**src/rtl/pc_fetch_ctrl.sv**
```systemverilog
// pc_fetch_ctrl: program-counter register and IDLE/ISSUE/CAPTURE/DONE fetch sequencer.
// Define PC_BOUND_CHECK_EN to flag targets at or beyond PROG_LEN through err.
module pc_fetch_ctrl #(
  parameter int D          = 12,
  parameter int START_ADDR = 0,
  parameter int PROG_LEN   = 4096,
  parameter int CW         = 16
) (
  input  logic          clk,
  input  logic          reset,
  input  logic          start,
  input  logic          stall,
  input  logic          halt,
  input  logic [D-1:0]  target,
  output logic [D-1:0]  pc,
  output logic          pc_valid,
  output logic          done,
  output logic          err,
  output logic [CW-1:0] instr_cnt
);

  typedef enum logic [1:0] {IDLE, ISSUE, CAPTURE, DONE} state_t;

  localparam logic [D-1:0]  START_PC = D'(START_ADDR);
  localparam logic [CW-1:0] CNT_ONE  = CW'(1);

  state_t state;
  logic   armed;
  logic   out_of_range;

  function automatic logic [CW-1:0] sat_inc(input logic [CW-1:0] v);
    return (&v) ? v : v + CNT_ONE;
  endfunction

`ifdef PC_BOUND_CHECK_EN
  assign out_of_range = (32'(target) >= 32'(PROG_LEN));
`else
  logic unused_prog_len;
  assign out_of_range    = 1'b0;
  assign unused_prog_len = (PROG_LEN != 0);
`endif

  always_ff @(posedge clk or posedge reset) begin
    if (reset) begin
      state     <= IDLE;
      pc        <= START_PC;
      pc_valid  <= 1'b0;
      done      <= 1'b0;
      err       <= 1'b0;
      instr_cnt <= '0;
      armed     <= 1'b0;
    end else if (start) begin
      // start re-arms from any state; in ISSUE/CAPTURE this aborts and drops the pending target
      state     <= IDLE;
      pc        <= START_PC;
      pc_valid  <= 1'b0;
      done      <= 1'b0;
      err       <= 1'b0;
      instr_cnt <= '0;
      armed     <= 1'b1;
    end else begin
      case (state)
        IDLE: begin
          if (armed) begin
            armed    <= 1'b0;
            state    <= ISSUE;
            pc_valid <= 1'b1;
          end
        end
        ISSUE: begin
          if (halt) begin
            state     <= DONE;
            pc_valid  <= 1'b0;
            done      <= 1'b1;
            instr_cnt <= sat_inc(instr_cnt);
          end else if (!stall) begin
            state    <= CAPTURE;
            pc_valid <= 1'b0;
          end
        end
        CAPTURE: begin
          instr_cnt <= sat_inc(instr_cnt);
          if (out_of_range) begin
            err   <= 1'b1;
            done  <= 1'b1;
            state <= DONE;
          end else begin
            pc       <= target;
            state    <= ISSUE;
            pc_valid <= 1'b1;
          end
        end
        DONE: begin
          state <= DONE;
        end
        default: begin
          state <= IDLE;
        end
      endcase
    end
  end

endmodule
```
**config.mk**
```make
export PLATFORM = asap7
export DESIGN_NAME = pc_fetch_ctrl
export DESIGN_NICKNAME = d
export VERILOG_FILES = /design/src/rtl/pc_fetch_ctrl.sv
export SDC_FILE = /design/constraint.sdc
export NUM_CORES = 1
export LEC_CHECK = 0
export BUFFER_PORTS_ARGS = -buffer_cell BUFx2_ASAP7_75t_R
export CORE_ASPECT_RATIO = 0.5
export CORE_MARGIN = 1
export CORE_UTILIZATION = 54
export CORNER = TC
export DETAILED_ROUTE_END_ITERATION = 16
export PLACE_DENSITY = 0.89
export REMOVE_ABC_BUFFERS = 1
export SLEW_MARGIN = 20
export SYNTH_ARGS = -nofsm -noshare
export SYNTH_HDL_FRONTEND = slang
export SYNTH_SLANG_ARGS = --single-unit
```
**constraint.sdc**
```tcl
# times in ps, capacitances in fF
create_clock -name clk -period 310 [get_ports clk]
set_input_delay 46.5 -clock clk [delete_from_list [all_inputs] [get_ports clk]]
set_output_delay 46.5 -clock clk [all_outputs]
set_load 3 [all_outputs]
```
Word-level counts from Yosys, hierarchy flattened
Index checks and enable logic that the tools add are counted.
Widths: inputs -> output; s select.
- reduce and logical (&&, ||, !) cells: 12
- add/sub/neg operators: 1
- equality and inequality tests: 6
- multiplexer cells: 22
- operators by type and width (cell ; number):
    $mux 16 ; 3
    $pmux 16 s2 ; 1
    $mux 12 ; 2
    $add 16x1->16 const B ; 1
    $reduce_and 16->1 ; 1
    $mux 1 ; 10
    $mux 2 ; 4
    $pmux 2 s4 ; 1
    $reduce_bool 2->1 ; 4
    $ne 3x3->1 const B ; 2
    $reduce_and 2->1 ; 3
    $eq 2x2->1 const B ; 2
    $ne 4x4->1 const B ; 1
    $reduce_bool 4->1 ; 1
    $pmux 1 s3 ; 1
    $reduce_and 3->1 ; 1
    $reduce_bool 3->1 ; 1
    $eq 2x1->1 const B ; 1
    $logic_not 2->1 ; 1
- register bits: 34
- logic and storage cells: 48
- bits of input ports: 17

Logic depth before layout (Yosys ltp)
Gate-level depths: netlist of the first run.
- depth in word-level cells: 5
- gate-level depth with buffers: 7

Worst setup path before layout of the first run
OpenSTA, ideal clock, no wires.
- kind: reg-to-reg
- start point: reg instr_cnt[4]
- end point: reg instr_cnt[6]
- arrival time: 254.3 ps
- cell stages (with the launch flop): 8
- slack: 33.4 ps
- path buffers: 2
- cells stage by stage: DFFASRHQNx1 OR5x1 BUFx6f NOR3x2 AOI22x1 BUFx6f OAI21x1 AO32x1
- word-level cells in the longest chain between the ends: 5
- elaborated cells between the ends (all ways): 6
- classes of those cells: 1 x add/sub; 4 x mux; 1 x reduce/logical
- RTL lines (item ; RTL line ; text):
    from (decl) ; 19 ; output logic [CW-1:0] instr_cnt
    from (signal assigned) ; 75 ; instr_cnt <= sat_inc(instr_cnt);
    from (signal assigned) ; 82 ; instr_cnt <= sat_inc(instr_cnt);
    $add 16x1->16 / $reduce_and 16->1 (equally long branches) ; 32 ; return (&v) ? v : v + CNT_ONE;
    $mux 16 * ; 32 ;
    $mux 16 ; 71 ; if (halt) begin
    $pmux 16 s2 * ; 62 ; case (state)
    $mux 16 * ; 52 ; end else if (start) begin
Every way passes the cells marked *; elsewhere a longest branch is shown, timed or not. The select of a mux whose other input is x is not followed.
A chain may end at the register's enable or synchronous reset.

Worst setup path after layout of the first run
- start point: reg instr_cnt[3]
- end point: reg instr_cnt[6]
The elaborated chain is that of the path after synthesis.

==> results.py, run 1 <==
metrics = {
    "route": {
        "wl_um": 508,
        "wl_m3_um": 231,
        "ant_nets": 0,
        "vias": 2006,
        "routedWlPerCell_um": 1.644,
        "firstDrtPassIters": 4,
        "viasPerCell": 6.492,
        "route.detailed.drc": 0,
        "initialDrtViolationCount": 75,
        "drt-m2-wl_um": 184,
        "wl_m4_um": 60,
    },
    "global_route": {
        "grt_first_pass_wirelength_um": 823,
        "grt_pass1_vias": 1924,
        "grt_max_degree": 34,
        "grt_overflow": 0,
        "grtUsageTotal_pct": 7.859,
    },
    "synth": {
        "synth-simple-area-share_pct": 20.11,
        "syn_avg_cell_area_um2": 0.1403,
        "yosysWarnings": 1,
        "synth_comb_area_leader": "compound AO/OA/AOI/OAI gates",
        "yosysSeqAreaShare_pct": 48.47,
        "synth-compound-area-share_pct": 21.02,
        "netlist_area_um2": 25.81,
        "ys_types": 30,
        "synth-seq-cells": 33,
        "synthXorXnorAreaFrac_pct": 0,
        "synthAdderAreaFrac_pct": 0,
        "syn_inst": 184,
    },
    "cells_and_area": {
        "layout.nets": 291,
        "utilization_pct": 73.50,
        "multi_input_area_um2": 10.61,
        "syn_to_final_growth_pct": 27.06,
        "diodes": 0,
        "stdcell_count": 309,
        "fill_cells": 213,
        "seqCellArea_um2": 12.51,
        "drive_above_1_share_pct": 32.73,
    },
    "clocking": {
        "clockBufferDepth": 2,
        "cts_setup_buffers": 0,
        "ctsHoldBuffers": 0,
        "clk_pin_slew_ps": 31,
        "cts_sinks": 33,
        "htree_levels": 2,
        "cts_tree": "done",
        "cts.repair.resized": 0,
        "cts-root-buf": "BUFx2",
        "clkLatencyLatePin_ps": 53,
        "cts_made_buffers": 5,
    },
    "critical_path": {
        "startpoint_type": "register",
        "slowest_stage": "OR5x1",
        "arrival_ps": 327,
        "critPathMaxStageDelay_ps": 76,
        "cp-startpoint": "instr_cnt[3]",
        "required_ps": 346,
        "worstRegToRegCells": 6,
        "crit_type": "reg2reg",
        "worst_r2r_endpoint": "instr_cnt[6]",
        "r2r_start": "instr_cnt[3]",
        "crit_end": "instr_cnt[6]",
        "path_cells": "OR5x1, NOR3x2, AOI22x1, BUFx6f, OAI21x1, AO32x1",
        "regToRegSetupSlack_ps": 19,
        "crit_path_max_fanout": 11,
        "critPathCaptureType": "register",
    },
    "placement": {
        "place.port_buffers": 46,
        "hpwl_um": 385.8,
        "pre_cts_ws_ps": 23.58,
        "place_congestion": 0.5484,
        "dp_cells": 301,
    },
    "timing": {
        "post-route-min-period_ps": 291.5,
        "setup_violations": 0,
        "hold_violations": 0,
        "rsz0062_at_grt": "false",
        "fmax_mhz": 3431,
        "worst_slack_ps": 18.52,
        "fin_tns_setup_ps": 0,
        "fin_crit_sh_pct": 94.03,
        "finalClockSkew_ps": 4.797,
        "finalMaxSlewViolations": 0,
        "relSlewSlack_pct": 68.54,
        "worst_pin_slew_ps": 100.7,
    },
    "power_and_ir_drop": {
        "cellPowerDensity_mw_per_mm2": 6680,
        "power_leakage_uw": 0.02427,
        "ir_drop_uv": 2254,
    },
    "flow_run": {
        "cap_violations": 0,
    },
    "run_status": {
        "status": "completed",
    },
    "floorplanning": {
        "dieHeight_um": 6.888,
        "fp-row-count": 17,
        "fp.coreArea_um2": 44.61,
        "fp.dieArea_um2": 81.11,
        "die_x_um": 11.78,
        "pin_count": 48,
        "initial_core_util_pct": 57.84,
    },
    "min_path": {
        "hold_class": "in2reg",
    },
}
per-stage QoR:
| step | hold WS, ps | power (µW) | instance area (µm²) |
|---|---|---|---|
| 2_1_floorplan | 41.11 | 115.9 | 26.32 |
| 3_3_place_gp | 58.65 | 131.6 | 31.94 |
| 3_5_place_dp | 58.51 | 132.3 | 31.94 |
| 4_1_cts | 6.730 | 219.5 | 32.79 |
| 5_1_grt | 4.290 | 226.0 | 32.79 |
| 6_report | 7.912 | 219.0 | 32.79 |
area by class of cell:
class                      count  share of cell area, %
sequential                    33                  38.15
multi-input combinational    101                  32.37
timing repair buffer          60                  14.14
inverter                      39                  5.202
tie                           34                  4.535
tap                           34                  3.024
clock buffer                   8                  2.579
registers in the layout, indices dropped and copies added (netlist names):
name and count:
instr_cnt 16, armed 1, state 2, done 1
pc_valid 1, pc 12
worst min-delay path by stage:
stage / start / to / slack, ps / cells after the start
after CTS: target[4] / pc[4] / 7 / 2
final: target[4] / pc[4] / 8 / 2
after global placement: done / done / 59 / 1
after floorplan: start / done / 41 / 1
after detailed placement: done / done / 59 / 1
after global routing: target[4] / pc[4] / 4 / 2
per-layer routing:
metal / part of all wire [%] / vias up / track usage, %
M1: - / 765 / -
M2: 36 / 1069 / 17.30
M3: 45 / 136 / 14.40
M4: 12 / 36 / 2.793
M5: 6.5 / 0 / 4.515
M6: 0 / 0 / 0
M7: 0 / - / 0
report_power, final:
group	switching, µW	leakage [µW]	internal (µW)
logic	27.6	0.0184	18.5
registers	3.04	0.00483	80.7
clock network	42.8	0.00102	46.3
placed cells by master (no fill, tap or decap), types with 2 or more instances in the layout:
| cell | Yosys | layout |
|---|---|---|
| BUFx2 | 5 | 52 |
| INVx1 | 39 | 39 |
| DFFASRHQNx1 | 33 | 33 |
| TIEHIx1 | 1 | 33 |
| AO22x1 | 13 | 13 |
| BUFx3 | 1 | 13 |
| OR3x1 | 12 | 12 |
| AO21x1 | 11 | 11 |
| AND3x1 | 10 | 10 |
| AND2x2 | 10 | 10 |
| NOR2x1 | 7 | 7 |
| OA21x2 | 6 | 6 |
| AND4x1 | 6 | 6 |
| AOI21x1 | 4 | 4 |
| OAI21x1 | 3 | 3 |
| AO32x1 | 3 | 3 |
| OR5x1 | 2 | 2 |
| NAND2x1 | 2 | 2 |
| AOI211x1 | 2 | 2 |
| OA211x2 | 2 | 2 |
| BUFx10 | 0 | 2 |
cells in the mapped netlist, drive strengths merged:
master     number  share of area [%]
INV            39                6.6
DFFASRHQN      33                 48
AO22           14                7.2
AO21           12                4.1
OR3            12                4.1
AND2           10                3.4
AND3           10                3.4
BUF             9                3.4
NOR2            7                2.4
AND4            6                2.4
OA21            6                2.4
AOI21           4                1.8
AO32            3                1.4
OAI21           3                1.4
AOI211          2                1.4
NAND2           2               0.68
NOR3            2                1.8
OA211           2               0.90
OR5             2               0.90
AND5            1               0.45
AOI22           1               0.56
OR2             1               0.34
OR4             1               0.40
TIEHI           1               0.17
TIELO           1               0.17
critical path, delay by kind of cell, from the launching register on:
kind / cells / cell delay, ps
AND/OR/NAND/NOR: 2 / 103
flip-flops: 1 / 69
AO/OA/AOI/OAI: 3 / 67
buffers and inverters: 1 / 33
cell families after synthesis:
logic type / Yosys count
and+or+nand+nor: 54
buffers and inverters: 48
AOI/OAI and AO/OA: 47
DFF: 33
other: 2
No activity file was read; power rests on OpenSTA's default activity.
==> run 2, diff against run 1 <==
BUFFER_PORTS_ARGS = not set   (was -buffer_cell BUFx2_ASAP7_75t_R)
CORE_UTILIZATION = 40   (was 54)
DONT_BUFFER_PORTS = 1   (was not set)
PLACE_DENSITY = 0.65   (was 0.89)
==> run 2 against run 1 <==
Worst hold slack got worse by 3.1 ps. Fmax grew 3.0%. Critical path depth did not move. Total power down 3.5%. Via count down 7.5%. Sequential power hardly changed. Die area grew 26%. Clock skew down 1.3 ps. Critical path type unchanged. Critical endpoint unchanged.
==> results.py, run 2 (synthesis results as in run 1) <==
metrics = {
    "run_status": {
        "status": "completed",
    },
    "timing": {
        "finalMaxSlewViolations": 0,
        "rsz0062_at_grt": "false",
        "fin_crit_sh_pct": 91.29,
        "worst_slack_ps": 27.02,
        "worst_pin_slew_ps": 101.6,
        "relSlewSlack_pct": 68.25,
        "fmax_mhz": 3534,
        "setup_violations": 0,
        "hold_violations": 0,
        "fin_tns_setup_ps": 0,
        "finalClockSkew_ps": 3.508,
        "post-route-min-period_ps": 283.0,
    },
    "floorplanning": {
        "dieHeight_um": 7.680,
        "fp-row-count": 20,
        "die_x_um": 13.36,
        "fp.coreArea_um2": 60.94,
        "fp.dieArea_um2": 102.6,
        "initial_core_util_pct": 42.35,
        "pin_count": 48,
    },
    "clocking": {
        "clockBufferDepth": 2,
        "cts_made_buffers": 5,
        "clkLatencyLatePin_ps": 54,
        "htree_levels": 2,
        "cts.repair.resized": 0,
        "clk_pin_slew_ps": 20,
        "cts_tree": "done",
        "cts_sinks": 33,
        "cts-root-buf": "BUFx4",
    },
    "flow_run": {
        "cap_violations": 0,
    },
    "power_and_ir_drop": {
        "ir_drop_uv": 3424,
        "fin_total_pwr_uw": 211.4,
        "power_leakage_uw": 0.02042,
        "cellPowerDensity_mw_per_mm2": 6914,
    },
    "global_route": {
        "grt_overflow": 0,
        "grt_pass1_vias": 1782,
        "grt_first_pass_wirelength_um": 850,
        "grt_max_degree": 34,
        "grtUsageTotal_pct": 6.496,
    },
    "route": {
        "viasPerCell": 6.555,
        "drt-m2-wl_um": 197,
        "wl_m3_um": 236,
        "wl_m4_um": 60,
        "vias": 1855,
        "wl_um": 516,
        "initialDrtViolationCount": 43,
        "ant_nets": 0,
        "firstDrtPassIters": 4,
        "routedWlPerCell_um": 1.823,
        "route.detailed.drc": 0,
    },
    "cells_and_area": {
        "syn_to_final_growth_pct": 18.47,
        "final_cell_mix": "39 x INVx1, 33 x DFFASRHQNx1, 33 x TIEHIx1",
        "drive_above_1_share_pct": 23.87,
        "final_area_um2": 30.57,
        "top_regs": "instr_cnt x16, pc x12, state x2",
        "largest_reg_flops": 16,
        "final_common_cell": "INVx1",
        "layout.nets": 259,
        "diodes": 0,
        "regMostFlops": "instr_cnt",
    },
    "critical_path": {
        "cp-startpoint": "instr_cnt[3]",
        "startpoint_type": "register",
        "r2r_start": "instr_cnt[3]",
        "crit_path_max_fanout": 8,
        "arrival_ps": 321,
        "required_ps": 348,
        "path_cells": "OR5x1, NOR3x2, AOI22x1, BUFx3, OAI21x1, AO32x1",
        "critPathCaptureType": "register",
        "crit_type": "reg2reg",
        "slowest_stage": "OR5x1",
        "critPathMaxStageDelay_ps": 70,
    },
    "placement": {
        "pre_cts_ws_ps": 26.89,
        "place.port_buffers": 0,
        "hpwl_um": 377.9,
        "place_congestion": 0.4849,
        "placed_cell_area_um2": 28.80,
    },
    "min_path": {
        "hold_class": "in2reg",
        "hold_start": "start",
    },
}
==> run 2: area by class of cell <==
class / instances / area [µm²]
fillers: 323 / 30.37
flip-flops and latches: 33 / 12.51
multi-input cells: 101 / 10.61
repair buffers: 28 / 2.260
inverters: 39 / 1.706
tie cells: 34 / 1.487
well taps: 40 / 1.166
clock buffers: 7 / 0.7582
clock inverters: 1 / 0.07290
==> run 2: final timing paths <==
path,endpoint,slack [ps],depth (start not counted)
setup / recovery,instr_cnt[6],27,6
hold / removal,instr_cnt[6],5,2
setup reg to reg,instr_cnt[6],27,6
hold reg to reg,done,58,1
max in group asynchronous,instr_cnt[2],274,2
min in group asynchronous,pc[8],7,2
==> run 2: per-stage QoR <==
step           hold WS (ps)  util (%)  std cells
6_report              4.767     50.17        283
5_1_grt               3.020     50.17        283
4_1_cts               1.989     50.17        283
3_5_place_dp          42.59     47.25        262
3_3_place_gp          42.39     47.25        262
2_1_floorplan         41.11         -        207
==> run 2: routing by layer <==
metal / part of all wire, % / GRT usage (%) / vias to the layer above
M1: - / - / 701
M2: 38 / 14.13 / 1006
M3: 46 / 12.83 / 124
M4: 12 / 3.147 / 24
M5: 4.1 / 1.822 / 0
M6: 0 / 0 / 0
M7: 0 / 0 / -
==> run 2: worst max-delay path: cells and delay by family, from the launching register on <==
family                 cells  cell delay [ps]
AO/OA/AOI/OAI              3               65
buffers and inverters      1               38
flip-flops                 1               67
AND/OR/NAND/NOR            2               95
==> run 2: repair_timing <==
action,CTS,global route
setup endpoints to repair,0,0
setup buffers,0,0
hold buffers,13,0
endpoints found under the hold margin,16,0
==> run 2: where the power goes <==
group	switching (µW)	total, µW	leakage (µW)	internal (µW)
combinational	25.7	40.4	0.0146	14.7
clock	42.6	86.9	0.000981	44.3
sequential	2.98	84.1	0.00483	81.1
total	71.3	211	0.0204	140
==> run 3, diff against run 2 <==
CELL_PAD_IN_SITES_DETAIL_PLACEMENT = 1   (was not set)
CELL_PAD_IN_SITES_GLOBAL_PLACEMENT = 2   (was not set)
CORE_MARGIN = not set   (was 1)
PLACE_DENSITY = 0.88   (was 0.65)
==> run 3 against run 2 <==
Clock-buffer cell count stayed put. Wire length is 8.5% higher. Critical path type unchanged. Highest routed layer unchanged. Total power is 0.45% higher. Die area stayed put. Clock power is 0.6% higher. Largest power group unchanged. Largest cell class unchanged. Utilization stayed put. Worst setup slack worse by 8.8 ps. Non-clock buffer count stayed put. Worst hold slack worse by 2.3 ps. Cell area stayed put. First-iteration DRC count is 16% higher. Sequential share of layout area stayed put.
==> results.py, run 3 (synthesis results as in run 1) <==
metrics = {
    "run_status": {
        "status": "completed",
    },
    "clocking": {
        "clockBufferDepth": 2,
        "cts_made_buffers": 5,
        "clkLatencyLatePin_ps": 54,
        "cts_setup_buffers": 0,
        "ctsHoldBuffers": 13,
        "clk_pin_slew_ps": 21,
        "cts-root-buf": "BUFx4",
        "htree_levels": 2,
        "cts_sinks": 33,
        "cts.repair.resized": 0,
        "cts_tree": "done",
    },
    "placement": {
        "hpwl_um": 401.9,
        "pre_cts_ws_ps": 25.43,
        "placed_cell_area_um2": 28.80,
        "place_congestion": 0.5254,
        "place.port_buffers": 0,
    },
    "cells_and_area": {
        "syn_to_final_growth_pct": 18.47,
        "largest_reg_flops": 16,
        "fill_cells": 435,
        "final_cell_mix": "39 x INVx1, 33 x DFFASRHQNx1, 33 x TIEHIx1",
        "regMostFlops": "instr_cnt",
        "top_regs": "instr_cnt x16, pc x12, state x2",
        "drive_above_1_share_pct": 23.87,
        "diodes": 0,
        "final_area_um2": 30.57,
        "layout.nets": 259,
        "final_common_cell": "INVx1",
        "utilization_pct": 50.17,
    },
    "route": {
        "vias": 1856,
        "routedWlPerCell_um": 1.979,
        "viasPerCell": 6.558,
        "wl_um": 560,
        "firstDrtPassIters": 3,
        "route.detailed.drc": 0,
        "initialDrtViolationCount": 50,
        "ant_nets": 0,
    },
    "timing": {
        "finalMaxSlewViolations": 0,
        "worst_pin_slew_ps": 100.5,
        "setup_violations": 0,
        "fin_hold_ws_ps": 2.440,
        "rsz0062_at_grt": "false",
        "relSlewSlack_pct": 68.60,
        "worst_slack_ps": 18.26,
        "fin_crit_sh_pct": 94.11,
        "finalClockSkew_ps": 2.895,
        "fmax_mhz": 3428,
        "hold_violations": 0,
        "fin_tns_setup_ps": 0,
        "post-route-min-period_ps": 291.7,
    },
    "critical_path": {
        "arrival_ps": 341,
        "path_cells": "OR5x1, BUFx3, OR2x2, OR3x1, AND3x1, OR3x1",
        "regToRegSetupSlack_ps": 18,
        "r2r_start": "instr_cnt[2]",
        "startpoint_type": "register",
        "slowest_stage": "DFFASRHQNx1",
        "required_ps": 359,
        "crit_type": "reg2reg",
        "worst_r2r_endpoint": "instr_cnt[12]",
        "path_buf_inv": 1,
        "crit_path_max_fanout": 6,
        "path_delay_family": "simple AND/OR/NAND/NOR gates",
        "critPathMaxStageDelay_ps": 69,
        "worstRegToRegCells": 6,
        "critPathCaptureType": "register",
        "path_common_cell": "OR3x1",
    },
    "global_route": {
        "grt_max_degree": 34,
        "grt_pass1_vias": 1806,
        "grt_first_pass_wirelength_um": 892,
        "grt_overflow": 0,
        "grtUsageTotal_pct": 6.839,
    },
    "power_and_ir_drop": {
        "p_int_uw": 140.1,
        "cellPowerDensity_mw_per_mm2": 6945,
        "comb_power_share_pct": 19.1,
        "clockPowerShare_pct": 41.2,
        "swShare_pct": 34.00,
        "switchingPower_uw": 72.20,
        "ir_drop_uv": 3365,
        "power_leakage_uw": 0.02042,
        "pwr-share-seq_pct": 39.7,
    },
    "min_path": {
        "hold_start": "start",
        "hold_depth": 2,
        "whs_endpoint": "instr_cnt[6]",
        "hold_class": "in2reg",
    },
    "floorplanning": {
        "fp.coreArea_um2": 60.94,
        "initial_core_util_pct": 42.35,
        "fp-row-count": 20,
        "dieHeight_um": 7.680,
        "pin_count": 48,
        "fp.dieArea_um2": 102.6,
        "die_x_um": 13.36,
    },
    "flow_run": {
        "cap_violations": 0,
    },
}
[run 3: cell counts in the layout (fill, tap and decap cells not counted)]
No cell type changed its count.
[run 3: worst reg2reg max path, stage by stage (launching register included)]
cell	delay, ps
DFFASRHQNx1	69
OR5x1	65
BUFx3	35
OR2x2	33
OR3x1	38
AND3x1	21
OR3x1	26
[run 3: how the worst max path moves through the flow]
stage                      start            end  cells past startpoint
global placement    instr_cnt[3]  instr_cnt[12]                      6
global route        instr_cnt[2]  instr_cnt[12]                      6
floorplan           instr_cnt[4]  instr_cnt[10]                      5
finish              instr_cnt[2]  instr_cnt[12]                      6
detailed placement  instr_cnt[3]  instr_cnt[12]                      6
CTS                 instr_cnt[2]  instr_cnt[12]                      6
[run 3: through the flow]
stage          total power [µW]  std cells
2_1_floorplan             115.9        207
3_3_place_gp              123.6        262
3_5_place_dp              124.2        262
4_1_cts                   213.8        283
5_1_grt                   220.4        283
6_report                  212.3        283
[run 3: area by class of cell]
cell class,instances,area [µm²],share of cell area (%)
Sequential cell,33,12.51,40.92
Multi-Input combinational cell,101,10.61,34.72
Timing Repair Buffer,28,2.260,7.392
Inverter,39,1.706,5.579
Tie cell,34,1.487,4.864
Tap cell,40,1.166,3.815
Clock buffer,7,0.7582,2.480
Clock inverter,1,0.07290,0.2384
[run 3: layer usage]
| layer | global-route usage (%) | vias to the layer above | wire (µm) |
|---|---|---|---|
| M1 | - | 701 | - |
| M2 | 14.62 | 1048 | 220 |
| M3 | 14.05 | 81 | 272 |
| M4 | 2.875 | 26 | 45 |
| M5 | 1.949 | 0 | 22 |
| M6 | 0 | 0 | 0 |
| M7 | 0 | - | 0 |
[run 3: power groups by stage]
stage | clock network [µW] | logic, µW | registers, µW
floorplan | 0 | 28.8 | 87.1
global placement | 0 | 37.1 | 86.5
detailed placement | 0 | 37.5 | 86.6
CTS | 88.7 | 40.7 | 84.3
global route | 92.8 | 43.0 | 84.5
finish | 87.4 | 40.6 | 84.3
